<file path="src/rtl/div_ratio_ctrl.sv">
// 50%-duty clock divider controller; o_CLK/o_TICK registered, one-cycle latency from i_CLK.
// Ratio loads use valid/ready: ready drops while a new ratio waits for a period boundary or a stop completes.
module div_ratio_ctrl #(
    parameter int WIDTH        = 16,
    parameter int DEFAULT_HALF = 2
) (
    input  logic             i_CLK,
    input  logic             i_RST,
    input  logic             i_EN,
    input  logic [WIDTH-1:0] i_HALF,
    input  logic             i_LOAD_VALID,
    output logic             o_LOAD_READY,
    output logic             o_CLK,
    output logic             o_TICK,
    output logic [WIDTH-1:0] o_HALF_CUR,
    output logic             o_RUNNING
);

    typedef enum logic [1:0] {
        ST_IDLE = 2'd0,
        ST_RUN  = 2'd1,
        ST_PEND = 2'd2,
        ST_STOP = 2'd3
    } state_t;

    state_t           state_q, state_d;
    logic [WIDTH-1:0] cnt_q, cnt_d;
    logic [WIDTH-1:0] half_q, half_d;
    logic [WIDTH-1:0] pend_q, pend_d;
    logic             pend_vld_q, pend_vld_d;
    logic             clk_q, clk_d;
    logic             tick_q, tick_d;

    logic             xfer;
    logic             terminal;
    logic             stopping;
    logic [WIDTH-1:0] half_in;

    assign o_LOAD_READY = (state_q == ST_IDLE) || (state_q == ST_RUN);
    assign xfer         = i_LOAD_VALID && o_LOAD_READY;
    assign half_in      = (i_HALF == '0) ? WIDTH'(1) : i_HALF;
    assign terminal     = (cnt_q == half_q - WIDTH'(1));
    assign stopping     = (state_q == ST_STOP) || !i_EN;

    always_comb begin
        state_d    = state_q;
        cnt_d      = cnt_q;
        half_d     = half_q;
        pend_d     = pend_q;
        pend_vld_d = pend_vld_q;
        clk_d      = clk_q;
        tick_d     = 1'b0;

        case (state_q)
            ST_IDLE: begin
                cnt_d = '0;
                clk_d = 1'b0;
                if (xfer) half_d = half_in;
                if (i_EN) state_d = ST_RUN;
            end
            ST_RUN, ST_PEND, ST_STOP: begin
                if (xfer) begin
                    pend_d     = half_in;
                    pend_vld_d = 1'b1;
                end
                if (stopping && !clk_q) begin
                    // Low half: stop at once, never emit the pending rise.
                    state_d    = ST_IDLE;
                    cnt_d      = '0;
                    clk_d      = 1'b0;
                    if (pend_vld_d) half_d = pend_d;
                    pend_vld_d = 1'b0;
                end else if (terminal) begin
                    cnt_d  = '0;
                    clk_d  = ~clk_q;
                    tick_d = ~clk_q;
                    if (clk_q && stopping) begin
                        state_d    = ST_IDLE;
                        if (pend_vld_d) half_d = pend_d;
                        pend_vld_d = 1'b0;
                    end else begin
                        // Falling toggle is the only point a queued ratio becomes active.
                        if (clk_q && pend_vld_q) begin
                            half_d     = pend_q;
                            pend_vld_d = 1'b0;
                        end
                        if (xfer)                    state_d = ST_PEND;
                        else if (clk_q && pend_vld_q) state_d = ST_RUN;
                    end
                end else begin
                    cnt_d = cnt_q + WIDTH'(1);
                    if (stopping)  state_d = ST_STOP;
                    else if (xfer) state_d = ST_PEND;
                end
            end
            default: state_d = ST_IDLE;
        endcase
    end

    always_ff @(posedge i_CLK or posedge i_RST) begin
        if (i_RST) begin
            state_q    <= ST_IDLE;
            cnt_q      <= '0;
            half_q     <= WIDTH'(DEFAULT_HALF);
            pend_q     <= '0;
            pend_vld_q <= 1'b0;
            clk_q      <= 1'b0;
            tick_q     <= 1'b0;
        end else begin
            state_q    <= state_d;
            cnt_q      <= cnt_d;
            half_q     <= half_d;
            pend_q     <= pend_d;
            pend_vld_q <= pend_vld_d;
            clk_q      <= clk_d;
            tick_q     <= tick_d;
        end
    end

    assign o_CLK      = clk_q;
    assign o_TICK     = tick_q;
    assign o_HALF_CUR = half_q;
    assign o_RUNNING  = (state_q != ST_IDLE);

endmodule

</file>
<file path="config.mk">
export PLATFORM = ihp-sg13g2
export DESIGN_NAME = div_ratio_ctrl
export DESIGN_NICKNAME = d
export VERILOG_FILES = /design/src/rtl/div_ratio_ctrl.sv
export SDC_FILE = /design/constraint.sdc
export NUM_CORES = 1
export LEC_CHECK = 0
export BUFFER_PORTS_ARGS = -buffer_cell sg13g2_buf_2
export CORE_MARGIN = 18
export CORE_UTILIZATION = 38
export DETAILED_ROUTE_END_ITERATION = 8
export PLACE_DENSITY = 0.64
export SETUP_SLACK_MARGIN = 0.3
export SKIP_CTS_REPAIR_TIMING = 1
export SLEW_MARGIN = 10
export SYNTH_ARGS = -nofsm -noshare
export SYNTH_HDL_FRONTEND = slang
export SYNTH_SLANG_ARGS = --single-unit
export TNS_END_PERCENT = 100
</file>
<file path="constraint.sdc">
create_clock -name i_CLK -period 3.1 [get_ports i_CLK]
set_clock_uncertainty 0.2 [all_clocks]
set_input_delay 0.465 -clock i_CLK [delete_from_list [all_inputs] [get_ports i_CLK]]
set_output_delay 0.465 -clock i_CLK [all_outputs]
set_load 0.01 [all_outputs]
</file>
# After elaboration in Yosys (flattened, before gate mapping)
# Cells that the tools add are included.
dict set report classes {
  addsub 2
  n_bitwise 1
  mux 33
  n_reduce_logical 14
  eq_ne 10
}
# operator n
set ops {}
lappend ops {{two-way mux 16 bit} 10}
lappend ops {{one-hot mux 16 bit (2 select lines)} 2}
lappend ops {{adder 16 x 1 -> 16 bit (second input constant)} 1}
lappend ops {{== test 16 bit} 1}
lappend ops {{logical NOT 16 bit} 1}
lappend ops {{two-way mux 2 bit} 8}
lappend ops {{subtractor 16 x 1 -> 16 bit (second input constant)} 1}
lappend ops {{two-way mux 1 bit} 11}
lappend ops {{!= test 6 bit (second input constant)} 1}
lappend ops {{AND reduction 3 bit} 2}
lappend ops {{!= test 5 bit (second input constant)} 1}
lappend ops {{== test 2 bit (second input constant)} 2}
lappend ops {{logical AND 1 bit} 4}
lappend ops {{!= test 2 bit (second input constant)} 2}
lappend ops {{!= test 4 bit (second input constant)} 1}
lappend ops {{one-hot mux 2 bit (2 select lines)} 1}
lappend ops {{!= test 3 bit (second input constant)} 1}
lappend ops {{OR reduction 3 bit} 1}
lappend ops {{== test 2 x 1 -> 1 bit (second input constant)} 1}
lappend ops {{logical NOT 1 bit} 2}
lappend ops {{logical NOT 2 bit} 1}
lappend ops {{logical OR 1 bit} 2}
lappend ops {{one-hot mux 1 bit (2 select lines)} 1}
lappend ops {{nonzero test 2 bit} 1}
lappend ops {{inverter 1 bit} 1}
dict set report word_totals {
  in_bits 20
  wordCells 67
  regBits 53
  out_inout_bits 20
}

# Depth between registers and ports, before layout
# Gate-level depths: netlist of the first run.
dict set report depth {
  ltp_word 10
  depth_mapped 11
}

# Least setup slack after synthesis of the first run
# No wires, ideal clock.
dict set report synth_timing {
  path_type {flip-flop to flip-flop}
  start {reg half_q[3], in the netlist o_HALF_CUR[3]}
  end {reg half_q[0], in the netlist o_HALF_CUR[0]}
  setup_time_ns 0.123
  path_buffers 2
  synth_period_minus_slack_ns 1.977
  t_arrival_ns 1.655
  required_ns 2.777
  slack_ns 1.123
  stages_incl_launch_ff 11
  cell_sequence {dfrbpq_1 > nor4_2 > and4_1 > and3_1 > xnor2_1 > and4_1 > nand2_2 > a221oi_1 > buf_4 > buf_16 > mux2_1}
}
dict set report synth_between {
  elab_chain_len 4
}
# item line
set synth_lines {}
lappend synth_lines {{start: declaration} 28} ;# logic [WIDTH-1:0] half_q, half_d;
lappend synth_lines {{start signal: assignment} 104} ;# half_q <= WIDTH'(DEFAULT_HALF);
lappend synth_lines {{start signal: assignment} 112} ;# half_q <= half_d;
lappend synth_lines {{subtractor 16 x 1 -> 16 bit} 42} ;# assign terminal = (cnt_q == half_q - WIDTH'(1));
lappend synth_lines {{== test 16 bit} 42}
lappend synth_lines {{!= test 3 bit (no source line)} n/a}
lappend synth_lines {{AND reduction 3 bit (no source line)} n/a}
# Every way passes these cells.
# A chain may end at the register's enable or synchronous reset.

# Final worst setup path of the first run
dict set report layout_timing {
  start {reg half_q[3], in the netlist o_HALF_CUR[3]}
  end {reg half_q[13], in the netlist o_HALF_CUR[13]}
}
# Same word-level chain as after synthesis.

==> results.md, run 1 <==
- Run status: completed
- Synth Area per Inst: approximately 17 um2
- Minimum clock period: between 2 and 3 ns
- Global Route Metal4 Usage: 0%
- Core area: 0.01406 mm2
- TritonCTS Buffers: 9
- Initial Util: 39.19%
- # DRC: 0
- Leakage: between 500 and 600 nW
- # clock sinks: 53
- Drt first pass iters: 4
- Pins over their fanout limit: 0
- HP Class: flop to flop
- Antenna-violating nets left: 0
- Layout Nets: roughly 410
- First-pass GRT wire length: approximately 17000 um
- Num rows: 31
- Largest net degree at the start of global routing: 9
- Clk Latency, worst-skew pair: approximately 0.24 ns
- Antenna cell count: 0
- Post-synthesis register bit count: 53
- Slew @ Worst Pin: a little over 0.4 ns
- Fill cell count: ~890
- Most utilized layer in the global route result: Metal2
- Switch Pwr: roughly 0.74 mW
- Int Pwr: around 1.8 mW
- Arr. time, crit path: ~2.5 ns
- Clk pwr share: between 10% and 20%
- Routed wl Metal3: 4534 um
- Switching Share: 29.17%
- Metal2 WL: around 5300 um
- CP max stage cell: a221oi_1
- WP data required: around 3.0 ns
- I/O Pins: 40
- Comb pwr share: between 30% and 40%
- Cells after Synth: between 300 and 400
- Post-synth top area cell: dfrbpq_1
- Routed WL: about 10000 um
- Area Growth Syn to Fin: 10.08%
- Layout cell share with drive strength beyond 1: between 10% and 20%
- Dominant synthesized flop cell: dfrbpq_1
- WL/cell: 25.95 um
- Maximum vdd drop: around 4.4 mV
- Die W: around 160 um
- Worst-path cell chain: buf_1 > nor4_2 > and4_1 > and3_1 > xnor2_1 > and4_1 > nand2_2 > a221oi_1 > buf_1 > mux2_1
- Metal4 wire len: around 160 um
- Synth cell types: 34
- Clk pin slew, worst setup/hold paths: roughly 0.050 ns
- Final Wtd Congestion: ~0.50
- Number of global-route vias before repair: ~2600
- Iteration-0 DRC Markers: around 120
- Antenna violations before repair: 0
- H-tree depth: 3
- Mapped Nets: around 340
- Fmax: around 400 MHz
- Pre-CTS setup slack: just under 0.6 ns
- Grt Metal3 use: approximately a tenth
- Sequential Power Share: roughly 55%
- PortBufs: 39
- Via count: about 2500
- Overflow after GRT: 0
- RSZ-0062 raised after global routing: false
- Clock Tree Buf Depth: 2
- Fin. Hold Viols: 0
- Die Area: roughly 0.024 mm2
- Max_slew headroom: approximately 83%
- DIE HEIGHT: ~160 um
- P per Cell Area: 416.6 mW/mm2
- Setup TNS: 0 ns
- YS warnings: 1
- CP Max Fanout: 8
- All-layer global routing usage: between 5 and 6%
- Area contributors post-synth: dfrbpq_1 (47%), mux2_1 (11%), a22oi_1 (3.9%)
- Final setup margin: roughly 0.57 ns
- WHS: about 0.12 ns
- Maximum Capacitance Violations: 0
- Yosys top cell area share: 47.13%
- Nature of the critical path startpoint: flop
- Final period utilization: 81.45%
- TAP cells: 0
- Buf+Inv Stages, Crit Path: 2
- Synth Cell Area: between 0.005 and 0.006 mm2
- Root Buffer Master: buf_4
- Final setup fails: 0
- CP peak stage delay: 0.39 ns
- Slew Limit Fails: 0
- Detailed Place HPWL: 8034 um
- DR vias/cell: roughly 6.4
- CTS tree: done
- CP endpoint kind: flop
- Setup Crit Path Kind: flop to flop
- Total power: 2.527 mW
- Worst path top cell family by delay: simple AND/OR/NAND/NOR gates
- Metal2 Usage GRT: roughly 15%
- Seq/Total Area, Yosys: between 40% and 50%
## cell type report
cell class | count | area (um2) | share of cell area [%]
Multi-Input combinational cell | 229 | 2629 | 43.34
Timing Repair Buffer | 64 | 535.2 | 8.824
Inverter | 29 | 157.9 | 2.602
Clock inverter | 3 | 16.33 | 0.2692
Sequential cell | 53 | 2596 | 42.81
Clock buffer | 9 | 130.6 | 2.154
## synthesized netlist by cell type (6+ instances only)
| cell | instances |
|---|---|
| dfrbpq_1 | 53 |
| mux2_1 | 33 |
| inv_1 | 29 |
| nor2_1 | 28 |
| a22oi_1 | 20 |
| nand2_1 | 19 |
| xor2_1 | 14 |
| nor3_1 | 12 |
| xnor2_1 | 12 |
| a21oi_1 | 11 |
| nand3_1 | 10 |
| nor2b_1 | 10 |
| nor4_1 | 9 |
| buf_1 | 8 |
| and4_1 | 7 |
| o21ai_1 | 6 |
| or2_1 | 6 |
## cell usage in the layout (no fill, tap or decap), types with 10 or more instances in the layout
cell      count
nand3_1      10
inv_1        32
nor2b_1      10
a21oi_1      11
buf_2        39
buf_1        25
xnor2_1      12
xor2_1       14
dfrbpq_1     53
nor3_1       12
nand2_1      19
mux2_1       33
a22oi_1      20
nor2_1       28
## per-stage QoR
stage	instances	area, um2	utilization [%]
after floorplan	322	5510	-
after global placement	375	5919	42.09
after detailed placement	375	5919	42.09
after CTS	387	6066	43.14
after global routing	387	6066	43.14
final	387	6066	43.14
## worst paths after layout
kind                                from              to  slack [ns]  cells past startpoint
max in group asynchronous          i_RST      pend_vld_q        1.56                      5
hold / removal                pend_q[12]      pend_q[12]        0.12                      1
setup / recovery           o_HALF_CUR[3]  o_HALF_CUR[13]        0.57                     10
hold reg to reg               pend_q[12]      pend_q[12]        0.12                      1
min in group asynchronous          i_RST       cnt_q[13]        0.38                      2
setup reg to reg           o_HALF_CUR[3]  o_HALF_CUR[13]        0.57                     10
## state kept, by name (all words and copies together), names as in the netlist
| name | count |
|---|---|
| cnt_q | 16 |
| o_CLK | 1 |
| o_HALF_CUR | 16 |
| o_TICK | 1 |
| pend_q | 16 |
| pend_vld_q | 1 |
| state_q | 2 |
## kinds of logic (layout without fill, tap and decap cells)
| group | count (synthesis) | after routing | synth area share, % |
|---|---|---|---|
| AO/OA/AOI/OAI | 44 | 44 | 8.516 |
| AND/OR/NAND/NOR | 126 | 126 | 21.47 |
| flip-flops | 53 | 53 | 47.13 |
| multiplexers | 33 | 33 | 10.87 |
| XOR/XNOR | 26 | 26 | 6.850 |
| buffers and inverters | 40 | 105 | 5.170 |
## power by group through the flow
| stage | logic, mW | clock network (mW) | registers, mW |
|---|---|---|---|
| global route | 0.976 | 0.292 | 1.42 |
| detailed placement | 0.874 | 0 | 1.41 |
| finish | 0.874 | 0.262 | 1.39 |
| CTS | 0.880 | 0.266 | 1.40 |
| global placement | 0.866 | 0 | 1.40 |
| floorplan | 0.648 | 0 | 1.38 |
## metal layers
layer | share of wire [%] | vias up
Metal5 | 0 | -
Metal2 | 53 | 1133
Metal1 | - | 1298
Metal3 | 45 | 29
Metal4 | 1.6 | 0
No activity file was read; power rests on OpenSTA's default activity.
==> run 2, diff against run 1 <==
clock period = 2.6 ns   (was 3.1 ns; I/O delays follow)
==> run 2 against run 1 <==
  * Combinational power rose by 25%
  * Total power rose by 21%
  * Maximum frequency rose by 15%
  * Core utilization rose by 0.67 points
  * Global-route usage fell by 0.12 points
  * Wire length fell by 0.22%
  * Flip-flop and latch count did not move
  * First-iteration DRC count rose by 8.4%
  * Critical path depth did not move
  * Largest cell class unchanged
  * Largest power group unchanged
==> results.md, run 2 (same netlist as run 1, synthesis figures left out) <==
- Area Growth Syn to Fin: 11.79%
- Critical Path Stages: 10 (unchanged)
- Overflow after GRT: 0 (unchanged)
- Slew @ Worst Pin: 0.2395 ns (-0.1749 ns)
- Crit. Startpoint: o_HALF_CUR[4]
- Worst path most repeated cell: buf_4
- Layout cell share with drive strength beyond 1: 15.99% (+2.3 points)
- Run status: completed
- Metal4 wire len: 124 um (-24%)
- Int Pwr: 2.171 mW (+21%)
- Via count: 2487 (+1.1%)
- R2R setup slack: 0.41 ns (-0.17 ns)
- Clk pwr share: 10.1% (-0.3 points)
- Die Area: 0.02447 mm2 (unchanged)
- H-tree depth: 3 (unchanged)
- CTS tree: done
- Antenna cell count: 0 (unchanged)
- Metal2 WL: 5318 um (-0.49%)
- Leakage: 516.5 nW (-0.47%)
- Iteration-0 DRC Markers: 129 (+8.4%)
- Worst path top cell family by delay: simple AND/OR/NAND/NOR gates
- Setup Crit Path Kind: flop to flop
- Largest net degree at the start of global routing: 9 (unchanged)
- Sequential Power Share: 54.4% (-0.6 points)
- Slew Limit Fails: 0 (unchanged)
- WL/cell: 25.43 um (-2.0%)
- # DRC: 0 (unchanged)
- DIE HEIGHT: 156.4 um (unchanged)
- Minimum clock period: 2.191 ns (-0.3342 ns)
- RSZ-0062 raised after global routing: false
- Switching Share: 29.10% (-0.078 points)
- DR vias/cell: 6.312 (-0.70%)
- Detailed Place HPWL: 7873 um (-2.0%)
- DP Area: 0.005928 mm2 (+0.15%)
- First-pass GRT wire length: 16240 um (-1.6%)
- Worst-path cell chain: nor4_2 > and4_1 > and3_1 > xnor2_1 > and4_2 > nand2_2 > a221oi_1 > buf_4 > buf_4 > mux2_1
- CP peak stage delay: 0.23 ns (-0.16 ns)
- All-layer global routing usage: 5.810% (-0.12 points)
- Clk Latency, worst-skew pair: 0.24 ns (about the same)
- Maximum Capacitance Violations: 0 (unchanged)
- Fmax: 456.4 MHz (+15%)
- CP max stage cell: dfrbpq_2
- FF-to-FF End: o_HALF_CUR[5]
- Final Util: 43.81% (+0.67 points)
- Total power: 3.062 mW (+21%)
- CP endpoint: o_HALF_CUR[5]
- WP data required: 2.52 ns (-0.50 ns)
- RR Startpoint: o_HALF_CUR[4]
- PortBufs: 39 (unchanged)
- Maximum vdd drop: 4.042 mV (-9.0%)
- CP endpoint kind: flop
- # clock sinks: 53 (unchanged)
- Fill cell count: 883 (-0.56%)
- Core area: 0.01406 mm2 (unchanged)
- TAP cells: 0 (unchanged)
- Final Wtd Congestion: 0.5014 (+0.60%)
- Drt first pass iters: 4 (unchanged)
- Layout Nets: 413 (+1.7%)
- Top Metal Used: Metal4
- Leading cell type in the layout, fill and taps excluded: dfrbpq_1
- HP Class: flop to flop
- Num rows: 31 (unchanged)
- Final setup fails: 0 (unchanged)
- CP Max Fanout: 8 (unchanged)
- Clk pin slew, worst setup/hold paths: 0.05 ns (about the same)
- Most frequent cells in the layout: dfrbpq_1 (49), buf_2 (40), mux2_1 (33)
- Clock Tree Buf Depth: 2 (unchanged)
- Arr. time, crit path: 2.11 ns (-0.34 ns)
- P per Cell Area: 497.2 mW/mm2 (+19%)
- Setup TNS: 0 ns (unchanged)
- Buf+Inv Stages, Crit Path: 2 (unchanged)
- Antenna violations before repair: 0 (unchanged)
- TritonCTS Buffers: 9 (unchanged)
- Max_slew headroom: 90.45% (+7.0 points)
- Finished Cell Area: 0.006160 mm2 (+1.6%)
- Switch Pwr: 0.8910 mW (+21%)
- Comb pwr share: 35.5% (+0.9 points)
- Routed wl Metal3: 4577 um (+0.95%)
- Antenna-violating nets left: 0 (unchanged)
- Routed WL: 10020 um (-0.22%)
- Pre-CTS setup slack: 0.2932 ns (-0.2832 ns)
- Pins over their fanout limit: 0 (unchanged)
- Die W: 156.4 um (unchanged)
- Nature of the critical path startpoint: flop
- Number of global-route vias before repair: 2624 (+0.076%)
- Initial Util: 39.19% (unchanged)
- I/O Pins: 40 (unchanged)
- Final period utilization: 84.27% (+2.8 points)
- Root Buffer Master: buf_4
- Fin. Hold Viols: 0 (unchanged)
- Final setup margin: 0.4091 ns (-0.1658 ns)
- R2R depth: 10 (unchanged)
## run 2: area by class of cell
type	count	area, um2	share of cell area, %
Sequential cell	53	2604	42.27
Multi-Input combinational cell	229	2649	43.00
Clock inverter	3	16.33	0.2651
Inverter	29	157.9	2.563
Clock buffer	9	130.6	2.121
Timing Repair Buffer	71	602.4	9.779
## run 2: power by group through the flow
stage               clock, mW  sequential, mW  combinational (mW)
floorplan                   0            1.64               0.773
global placement            0            1.66                1.04
detailed placement          0            1.67                1.05
CTS                     0.319            1.66                1.05
global route            0.348            1.70                1.21
finish                  0.310            1.67                1.09
## run 2: how the worst min path moves through the flow
stage,to,from,slack (ns),cells after the start
finish,pend_q[8],pend_q[8],0.12,1
detailed placement,pend_q[15],pend_q[15],0.11,1
global placement,pend_q[14],pend_q[14],0.11,1
global route,pend_q[5],pend_q[5],0.13,1
floorplan,cnt_q[0],cnt_q[0],0.1,1
CTS,pend_q[4],pend_q[4],0.13,1
## run 2: stage by stage
stage | hold slack, ns | cells
after global placement | 0.1092 | 376
final | 0.1227 | 394
after detailed placement | 0.1107 | 376
after floorplan | 0.09646 | 322
after global routing | 0.1327 | 394
after CTS | 0.1255 | 388
## run 2: per-layer routing
| layer | vias up | global-route usage (%) |
|---|---|---|
| Metal1 | 1313 | - |
| Metal2 | 1142 | 14.20 |
| Metal3 | 32 | 9.545 |
| Metal4 | 0 | 0 |
| Metal5 | - | 0 |
